--- src/rtl/multi_ctrl_fsm_if.sv ---
// Clock/reset bundle shared by the multicycle control unit and datapath.
interface ctrl_bus_if;
    logic clk;
    logic reset;
    modport central (input clk, input reset);
endinterface

--- src/rtl/multi_ctrl_fsm.sv ---
// Multicycle MIPS control unit: Moore main FSM plus ALU function decoder.
module multi_ctrl_fsm #(
    parameter int N_STATE_BITS = 4
) (
    ctrl_bus_if.central             ctrl_bus,
    input  logic [31:0]             inst,
    input  logic                    zero,
    output logic                    i_or_d,
    output logic                    ireg_enab,
    output logic [1:0]              pc_src,
    output logic                    pc_enab,
    output logic                    mem_to_reg,
    output logic                    reg_dst,
    output logic                    reg_write,
    output logic                    alu_srcA,
    output logic [1:0]              alu_srcB,
    output logic [2:0]              alu_ctrl_sig,
    output logic                    mem_write,
    output logic                    illegal_op,
    output logic [N_STATE_BITS-1:0] state
);

    typedef enum logic [3:0] {
        S_FETCH  = 4'd0,
        S_DECODE = 4'd1,
        S_MEMADR = 4'd2,
        S_MEMRD  = 4'd3,
        S_MEMWB  = 4'd4,
        S_MEMWR  = 4'd5,
        S_EXEC   = 4'd6,
        S_ALUWB  = 4'd7,
        S_BRANCH = 4'd8,
        S_ADDIEX = 4'd9,
        S_ADDIWB = 4'd10,
        S_JUMP   = 4'd11
    } state_t;

    localparam logic [5:0] OP_R    = 6'b000000;
    localparam logic [5:0] OP_LW   = 6'b100011;
    localparam logic [5:0] OP_SW   = 6'b101011;
    localparam logic [5:0] OP_BEQ  = 6'b000100;
    localparam logic [5:0] OP_ADDI = 6'b001000;
    localparam logic [5:0] OP_J    = 6'b000010;

    localparam logic [2:0] ALU_ADD = 3'b010;
    localparam logic [2:0] ALU_SUB = 3'b110;
    localparam logic [2:0] ALU_AND = 3'b000;
    localparam logic [2:0] ALU_OR  = 3'b001;
    localparam logic [2:0] ALU_SLT = 3'b111;

    state_t     r_state;
    logic [5:0] w_op;
    logic [5:0] w_funct;
    logic       w_is_r;
    logic       w_is_lw;
    logic       w_is_sw;
    logic       w_is_beq;
    logic       w_is_addi;
    logic       w_is_j;
    logic       w_funct_ok;
    logic [2:0] w_alu_fn;
    logic       w_pc_write;
    logic       w_branch;
    logic       w_unused;

    assign w_op      = inst[31:26];
    assign w_funct   = inst[5:0];
    assign w_unused  = ^inst[25:6];
    assign w_is_r    = (w_op == OP_R);
    assign w_is_lw   = (w_op == OP_LW);
    assign w_is_sw   = (w_op == OP_SW);
    assign w_is_beq  = (w_op == OP_BEQ);
    assign w_is_addi = (w_op == OP_ADDI);
    assign w_is_j    = (w_op == OP_J);
    assign state     = N_STATE_BITS'(r_state);

    always_comb begin
        w_alu_fn   = ALU_ADD;
        w_funct_ok = 1'b1;
        unique case (w_funct)
            6'b100000: w_alu_fn = ALU_ADD;
            6'b100010: w_alu_fn = ALU_SUB;
            6'b100100: w_alu_fn = ALU_AND;
            6'b100101: w_alu_fn = ALU_OR;
            6'b101010: w_alu_fn = ALU_SLT;
            default:   w_funct_ok = 1'b0;
        endcase
    end

    always_ff @(posedge ctrl_bus.clk or posedge ctrl_bus.reset) begin
        if (ctrl_bus.reset) begin
            r_state <= S_FETCH;
        end else begin
            case (r_state)
                S_FETCH:  r_state <= S_DECODE;
                S_DECODE: begin
                    unique case (1'b1)
                        (w_is_lw | w_is_sw):    r_state <= S_MEMADR;
                        (w_is_r & w_funct_ok):  r_state <= S_EXEC;
                        w_is_beq:               r_state <= S_BRANCH;
                        w_is_addi:              r_state <= S_ADDIEX;
                        w_is_j:                 r_state <= S_JUMP;
                        default:                r_state <= S_FETCH;
                    endcase
                end
                S_MEMADR: r_state <= w_is_lw ? S_MEMRD : S_MEMWR;
                S_MEMRD:  r_state <= S_MEMWB;
                S_EXEC:   r_state <= S_ALUWB;
                S_ADDIEX: r_state <= S_ADDIWB;
                default:  r_state <= S_FETCH;
            endcase
        end
    end

    always_comb begin
        i_or_d       = 1'b0;
        ireg_enab    = 1'b0;
        pc_src       = 2'd0;
        mem_to_reg   = 1'b0;
        reg_dst      = 1'b0;
        reg_write    = 1'b0;
        alu_srcA     = 1'b0;
        alu_srcB     = 2'd0;
        alu_ctrl_sig = ALU_ADD;
        mem_write    = 1'b0;
        illegal_op   = 1'b0;
        w_pc_write   = 1'b0;
        w_branch     = 1'b0;
        case (r_state)
            S_FETCH: begin
                ireg_enab  = 1'b1;
                alu_srcB   = 2'd1;
                w_pc_write = 1'b1;
            end
            S_DECODE: begin
                alu_srcB   = 2'd3;
                illegal_op = ~((w_is_r & w_funct_ok) | w_is_lw | w_is_sw
                             | w_is_beq | w_is_addi | w_is_j);
            end
            S_MEMADR, S_ADDIEX: begin
                alu_srcA = 1'b1;
                alu_srcB = 2'd2;
            end
            S_MEMRD: i_or_d = 1'b1;
            S_MEMWR: begin
                i_or_d    = 1'b1;
                mem_write = 1'b1;
            end
            S_MEMWB: begin
                mem_to_reg = 1'b1;
                reg_write  = 1'b1;
            end
            S_EXEC: begin
                alu_srcA     = 1'b1;
                alu_ctrl_sig = w_alu_fn;
            end
            S_ALUWB: begin
                reg_dst   = 1'b1;
                reg_write = 1'b1;
            end
            S_ADDIWB: reg_write = 1'b1;
            S_BRANCH: begin
                alu_srcA     = 1'b1;
                alu_ctrl_sig = ALU_SUB;
                pc_src       = 2'd1;
                w_branch     = 1'b1;
            end
            S_JUMP: begin
                pc_src     = 2'd2;
                w_pc_write = 1'b1;
            end
            default: ;
        endcase
        pc_enab = w_pc_write | (w_branch & zero);
        // Reset must suppress every state-changing strobe, even in FETCH.
        if (ctrl_bus.reset) begin
            pc_enab    = 1'b0;
            ireg_enab  = 1'b0;
            reg_write  = 1'b0;
            mem_write  = 1'b0;
            illegal_op = 1'b0;
        end
    end

endmodule

--- src/flat_wrapper.sv ---
// flat-port wrapper written by rule: the top's interface ports become plain ports
module multi_ctrl_fsm_flat 
#(
    parameter int N_STATE_BITS = 4
)
  (inst, zero, i_or_d, ireg_enab, pc_src, pc_enab, mem_to_reg, reg_dst, reg_write, alu_srcA, alu_srcB, alu_ctrl_sig, mem_write, illegal_op, state, ctrl_bus_clk, ctrl_bus_reset);
  ctrl_bus_if ctrl_bus_i ();
  input  logic [31:0] inst;
  input  logic zero;
  output logic i_or_d;
  output logic ireg_enab;
  output logic [1:0] pc_src;
  output logic pc_enab;
  output logic mem_to_reg;
  output logic reg_dst;
  output logic reg_write;
  output logic alu_srcA;
  output logic [1:0] alu_srcB;
  output logic [2:0] alu_ctrl_sig;
  output logic mem_write;
  output logic illegal_op;
  output logic [N_STATE_BITS-1:0] state;
  input wire logic [$bits(ctrl_bus_i.clk)-1:0] ctrl_bus_clk;
  input wire logic [$bits(ctrl_bus_i.reset)-1:0] ctrl_bus_reset;
  assign ctrl_bus_i.clk = ctrl_bus_clk;
  assign ctrl_bus_i.reset = ctrl_bus_reset;
  multi_ctrl_fsm #(.N_STATE_BITS(N_STATE_BITS)) u_core (.ctrl_bus(ctrl_bus_i), .inst(inst), .zero(zero), .i_or_d(i_or_d), .ireg_enab(ireg_enab), .pc_src(pc_src), .pc_enab(pc_enab), .mem_to_reg(mem_to_reg), .reg_dst(reg_dst), .reg_write(reg_write), .alu_srcA(alu_srcA), .alu_srcB(alu_srcB), .alu_ctrl_sig(alu_ctrl_sig), .mem_write(mem_write), .illegal_op(illegal_op), .state(state));
endmodule
--- config.mk ---
export PLATFORM = asap7
export DESIGN_NAME = multi_ctrl_fsm_flat
export DESIGN_NICKNAME = d
export VERILOG_FILES = /design/src/rtl/multi_ctrl_fsm_if.sv /design/src/rtl/multi_ctrl_fsm.sv /design/src/flat_wrapper.sv
export SDC_FILE = /design/constraint.sdc
export NUM_CORES = 1
export LEC_CHECK = 0
export BUFFER_PORTS_ARGS = -buffer_cell BUFx4_ASAP7_75t_R
export CAP_MARGIN = 25
export CORE_MARGIN = 1
export CORE_UTILIZATION = 41
export CORNER = BC
export DETAILED_ROUTE_END_ITERATION = 10
export GPL_ROUTABILITY_DRIVEN = 1
export MAX_ROUTING_LAYER = M5
export PLACE_DENSITY = 0.9
export SYNTH_ARGS = -nofsm -noshare
export SYNTH_HDL_FRONTEND = slang
export SYNTH_SLANG_ARGS = --single-unit
export TNS_END_PERCENT = 1
--- constraint.sdc ---
# times in ps, capacitances in fF
create_clock -name ctrl_bus_clk -period 215 [get_ports ctrl_bus_clk]
set_clock_uncertainty 15 [all_clocks]
set_input_delay 10.75 -clock ctrl_bus_clk [delete_from_list [all_inputs] [get_ports ctrl_bus_clk]]
set_output_delay 10.75 -clock ctrl_bus_clk [all_outputs]
set_load 0.5 [all_outputs]
==> results of run 1 <==
through the flow:
stage               cell area (µm²)   power, W  worst slack (ps)  cells  hold WS (ps)
global placement              13.50  0.0002164             20.34    153         11.43
floorplan                     9.258  0.0001533             37.35     85        -6.687
global route                  14.26  0.0002620           -0.8045    162         3.767
finish                        14.26  0.0002516             3.662    162         3.056
CTS                           14.13  0.0002513            0.7176    161         2.700
detailed placement            13.50  0.0002174             19.92    153         11.20
final cells by class:
class	count	area, µm²
clock buffers	3	0.2187
fillers	125	7.057
inverters	9	0.5978
multi-input cells	63	6.313
flip-flops and latches	4	1.516
well taps	34	0.9914
tie cells	4	0.1750
repair buffers	45	4.447
cell families (layout without fill, tap and decap cells):
group,after synthesis,after routing,share of synthesized area (%)
buffers and inverters,14,57,13.74
other,1,4,0.4792
AOI/OAI and AO/OA,19,19,21.25
and+or+nand+nor,41,41,42.65
DFF,4,4,16.61
xor gates and xnor gates,3,3,5.272
metal layers:
metal / routed length, µm / part of all wire [%]
M4: 26 / 12
M7: 0 / 0
M5: 14 / 6.3
M2: 71 / 32
M6: 0 / 0
M3: 111 / 50
worst max-delay path: cells and delay by family, from the launching register on:
| kind | cells | cell delay [ps] |
|---|---|---|
| buffers and inverters | 2 | 26 |
| DFF | 1 | 54 |
| and+or+nand+nor | 4 | 80 |
cell usage after synthesis (2+ instances only):
master	instances
OR4x1	2
INVx2	2
INVx1	5
DFFASRHQNx1	4
XOR2x2	2
AND2x4	2
NAND2x1	5
BUFx3	2
AO21x1	10
NOR2x1	4
AND2x2	2
OA211x2	2
AND4x1	3
AND3x1	17
OA21x2	4
worst paths after layout:
check	startpoint	end	cells past startpoint
worst max register to register	u_core.state[2]	u_core.state[1]	5
min in group asynchronous	ctrl_bus_reset	u_core.state[3]	4
max in group asynchronous	ctrl_bus_reset	u_core.state[1]	4
worst min-delay path	inst[31]	u_core.state[2]	3
worst max-delay path	u_core.state[2]	alu_ctrl_sig[2]	6
worst min register to register	u_core.state[3]	u_core.state[2]	2
cell usage in the layout (no fill, tap or decap), types with 4 or more instances in the layout:
| cell | n |
|---|---|
| TIEHIx1 | 4 |
| BUFx2 | 5 |
| BUFx4 | 33 |
| OA21x2 | 4 |
| BUFx3 | 8 |
| DFFASRHQNx1 | 4 |
| INVx1 | 5 |
| AO21x1 | 10 |
| NAND2x1 | 5 |
| AND3x1 | 17 |
| NOR2x1 | 4 |
power by group:
part	internal [W]	switching, W	total [W]	leakage (nW)
clock	0.0000183	0.0000113	0.0000296	0.130
sequential	0.0000302	0.0000101	0.0000403	0.422
combinational	0.000111	0.0000705	0.000182	9.48
total	0.000160	0.0000919	0.000252	10.0
what timing repair did:
action	in CTS	in global routing
pin swaps	2	3
hold endpoints to repair	4	0
hold buffers	2	0
gates resized for setup	0	2
setup buffers	3	1
setup endpoints to repair	4	4
==> flow_summary_export.csv, run 1 <==
group,metric,value,unit
global_route,grt_overflow,0,
finish,synthToLayoutAreaGrowth,56.23,%
routing,vias,904,
routing,via_per_inst,5.580,
logic_synthesis,synthArstFlopShare,100.0,%
logic_synthesis,synth-seq-cells,4,
logic_synthesis,postSynthAreaPerCell,0.1113,µm²
floorplanning,die_w,6.718,µm
routing,route.detailed.drc,0,
clock_tree,cts_buffers,3,
logic_synthesis,synthDistinctLibCells,31,
setup_path,required,189,ps
placement,dp_hpwl,188.3,µm
setup_path,critical_path.max_stage_delay,54,ps
clock_tree,clock-root-buffer,"BUFx2",
finish,num_antenna_cells,0,
sta,finalSetupTns,0,ps
setup_path,worst-setup-path-type,"reg2out",
power_and_ir_drop,p_per_area,17650,nW/µm²
sta,rsz0062_at_grt,"yes",
sta,tightest_slew,44.95,ps
global_route,grt_util_all_layers,8.909,%
logic_synthesis,synth.cell_area,9.127,µm²
logic_synthesis,synthTopCellsByArea,"DFFASRHQNx1 17%, AND3x1 16%, AO21x1 9.6%",
clock_tree,clkLatencyLatePin,25,ps
floorplanning,coreArea,21.32,µm²
floorplanning,die_area,45.13,µm²
clock_tree,htreeDepth,1,
global_route,grt.m3_usage,14.29,%
sta,fin_crit,211.3,ps
flow_run,cap_violations,0,
floorplanning,rows,17,
logic_synthesis,yosysSeqAreaShare,16.61,%
setup_path,cpMaxStageDelayCell,"DFFASRHQNx1",
routing,drt_wl_total,223,µm
setup_path,startpoint_type,"flip-flop",
routing,route.antenna.remaining_nets,0,
floorplanning,die_y,6.718,µm
routing,drt_iter0_markers,8,
power_and_ir_drop,ir_drop,5.055,mV
global_route,grt_util_m2,13.47,%
sta,relSlewSlack,85.95,%
global_route,busiest_layer,"M3",
sta,max_freq,4732,MHz
routing,drt_pass1_iterations,3,
routing,wl_per_cell,1.377,µm
finish,nets,165,
sta,finalSetupViolations,0,
clock_tree,cts_buffer_depth,2,
setup_path,r2r_slack,32,ps
finish,final_util,66.89,%
logic_synthesis,synth_area_leader_cell,"DFFASRHQNx1",
setup_path,cp-end-kind,"output port",
worst_hold_path,holdCritPathClass,"in2reg",
logic_synthesis,syn_inst,82,
finish,drive_above_1_share,54.69,%
floorplanning,io_pins,55,
sta,layout_worst_path_cycle_share,98.30,%
sta,drv_slew,0,
logic_synthesis,synth_warnings,1,
finish,largest_reg_flops,4,
global_route,grt_max_degree,10,
global_route,first_global_vias,939,
power_and_ir_drop,p_leak,10.04,nW
placement,place_congestion,0.5372,
logic_synthesis,netlist.area_leader.share,16.61,%
clock_tree,cts_tree,"done",
setup_path,cp.arrival,186,ps
clock_tree,clk_pin_slew,7,ps
global_route,grt_pass1_wl,399,µm
floorplanning,start_util,42.82,%
logic_synthesis,synth_flop_cell,"DFFASRHQNx1",
setup_path,cp_max_fo,2,
placement,port_buffers,34,
sta,hold_viol,0,
clock_tree,cts_sinks,4,
global_route,grtUsagem4,2.332,%
setup_path,worstPathCellList,"INVx6 -> AND2x4 -> AND4x2 -> AND3x1 -> OR2x4 -> BUFx4",
status,status,"finished clean",
Note: power is estimated with default switching activity, not from simulation.
==> run 2, diff against run 1 <==
PLACE_DENSITY = 0.8   (was 0.9)
SKIP_LAST_GASP = 1   (was not set)
clock period = 198 ps   (was 215 ps; I/O delays follow)
==> run 2 against run 1 <==
- the flow now finishes with violations (setup timing)
- clock power rose by 7.4%
- sequential power fell by 2%
- sequential share of layout area is 0.17 points lower
- die area is the same
- register-to-register slack got worse by 17 ps
- count of clock-buffer cells in the layout did not move
- first-iteration DRC count up 63%
- wire length increased by 12%
- worst hold slack got worse by 0.38 ps
- via count increased by 4.2%
- combinational power rose by 16%
- critical path type unchanged
- largest power group unchanged
==> flow_summary_export.csv, run 2 (synthesis gave the netlist of run 1 again) <==
group,metric,value,unit
setup_path,cp-end-kind,"output port",
clock_tree,cts_buffer_depth,2,
setup_path,startpoint_type,"flip-flop",
floorplanning,die_y,6.718,µm
setup_path,worst-setup-path-type,"reg2out",
routing,vias,942,
status,violations,"setup timing",
floorplanning,coreArea,21.32,µm²
placement,dpl_cell_area,13.73,µm²
clock_tree,clkLatencyLatePin,25,ps
finish,nets,167,
setup_path,cpMaxStageDelayCell,"DFFASRHQNx1",
floorplanning,rows,17,
finish,num_antenna_cells,0,
placement,dp_hpwl,204.5,µm
global_route,grt_overflow,0,
finish,mostFrequentLayoutCells,"33 x BUFx4, 17 x AND3x1, 10 x AO21x1, 9 x BUFx3",
placement,place_congestion,0.5130,
setup_path,crit_family,"simple AND/OR/NAND/NOR gates",
worst_hold_path,holdPathStages,3,
floorplanning,die_area,45.13,µm²
routing,route.antenna.remaining_nets,0,
status,status,"finished, violations left",
sta,layout_worst_path_cycle_share,106.7,%
clock_tree,clk_pin_slew,7,ps
global_route,grt_max_degree,11,
power_and_ir_drop,p_per_area,19560,nW/µm²
sta,finalSetupViolations,6,
sta,worst_slack,-13.34,ps
placement,port_buffers,34,
finish,fill_cells,127,
power_and_ir_drop,p_leak,10.30,nW
finish,final-seq-area,1.516,µm²
clock_tree,clock-root-buffer,"BUFx2",
setup_path,required,173,ps
worst_hold_path,holdCritStartpoint,"inst[31]",
routing,drt_pass1_iterations,2,
routing,via_per_inst,5.744,
setup_path,r2r_cells,5,
routing,wl_per_cell,1.524,µm
clock_tree,cts_tree,"done",
finish,drive_above_1_share,55.38,%
sta,finalSetupTns,-60.89,ps
finish,final_area,14.49,µm²
clock_tree,cts_buffers,3,
flow_run,cap_violations,0,
finish,multi_input_area,6.313,µm²
sta,fin_crit,211.3,ps
setup_path,cp.arrival,186,ps
setup_path,critical_path.max_stage_delay,53,ps
worst_hold_path,holdCritPathClass,"in2reg",
power_and_ir_drop,ir_drop,7.036,mV
clock_tree,cts_sinks,4,
setup_path,cp_max_fo,3,
setup_path,worstPathCellList,"INVx6 -> AND2x4 -> AND4x2 -> AND3x1 -> AO32x2 -> BUFx4f",
sta,drv_slew,0,
setup_path,timing.rr.end,"u_core.state[0]",
setup_path,worst-path-buf-inv,2,
floorplanning,die_w,6.718,µm
sta,hold_viol,0,
clock_tree,htreeDepth,1,
sta,max_freq,4732,MHz
floorplanning,io_pins,55,
global_route,grt_pass1_wl,396,µm
setup_path,r2r_slack,14,ps
routing,route.detailed.drc,0,
sta,hold_ws,2.680,ps
worst_hold_path,hold_end,"u_core.state[2]",
routing,drt_iter0_markers,13,
sta,tightest_slew,48.25,ps
finish,largest_reg_flops,4,
global_route,first_global_vias,942,
sta,relSlewSlack,84.92,%
finish,synthToLayoutAreaGrowth,58.79,%
floorplanning,start_util,42.82,%
finish,final_common_cell,"BUFx4",
setup_path,r2r-start,"u_core.state[2]",
sta,rsz0062_at_grt,"yes",
routing,drt_wl_total,250,µm
global_route,grt_util_all_layers,9.256,%
run 2: per-layer routing:
metal	global-route usage (%)	up-vias	wire length [µm]
M1	-	382	-
M2	12.50	476	78
M3	16.19	65	129
M4	1.846	19	26
M5	3.682	0	15
M6	-	0	0
M7	-	-	0
run 2: how the worst max path moves through the flow:
stage	start	endpoint	slack [ps]	depth (start not counted)
floorplan	u_core.state[1]	alu_ctrl_sig[0]	21	6
global placement	u_core.state[1]	alu_ctrl_sig[0]	6	6
detailed placement	u_core.state[1]	alu_ctrl_sig[0]	3	6
CTS	u_core.state[1]	alu_ctrl_sig[2]	-12	7
global route	u_core.state[1]	alu_ctrl_sig[0]	-18	7
finish	u_core.state[2]	alu_ctrl_sig[0]	-13	6
run 2: area by class of cell:
type | count | area share [%]
timing repair buffer | 47 | 32.29
inverter | 9 | 4.125
multi-input combinational | 63 | 43.56
clock buffer | 3 | 1.509
tap | 34 | 6.841
sequential | 4 | 10.46
tie | 4 | 1.207
run 2: what timing repair did:
action | in CTS | in global routing
hold buffers | 2 | 0
gates resized for setup | 2 | 0
endpoints found under the hold margin | 4 | 0
setup buffers | 3 | 1
endpoints found under the setup margin | 6 | 7
cloned | 0 | 0
pin swaps | 3 | 3
run 2: report_power, final:
part,internal [W],switching [W],total (W)
combinational,0.000127,0.0000851,0.000212
clock,0.0000199,0.0000119,0.0000318
sequential,0.0000327,0.00000684,0.0000396
run 2: metrics by stage:
| stage | util, % | setup slack [ps] | instances | power [W] |
|---|---|---|---|---|
| CTS | 67.58 | -11.65 | 163 | 0.0002822 |
| global placement | 64.43 | 5.940 | 155 | 0.0002433 |
| detailed placement | 64.43 | 3.165 | 155 | 0.0002460 |
| global route | 67.99 | -17.73 | 164 | 0.0002929 |
| finish | 67.99 | -13.34 | 164 | 0.0002835 |
| floorplan | - | 21.20 | 85 | 0.0001665 |
run 2: tightest hold or removal path, stage by stage:
cell	delay, ps
BUFx4	16
OR5x1	14
AOI211x1	14
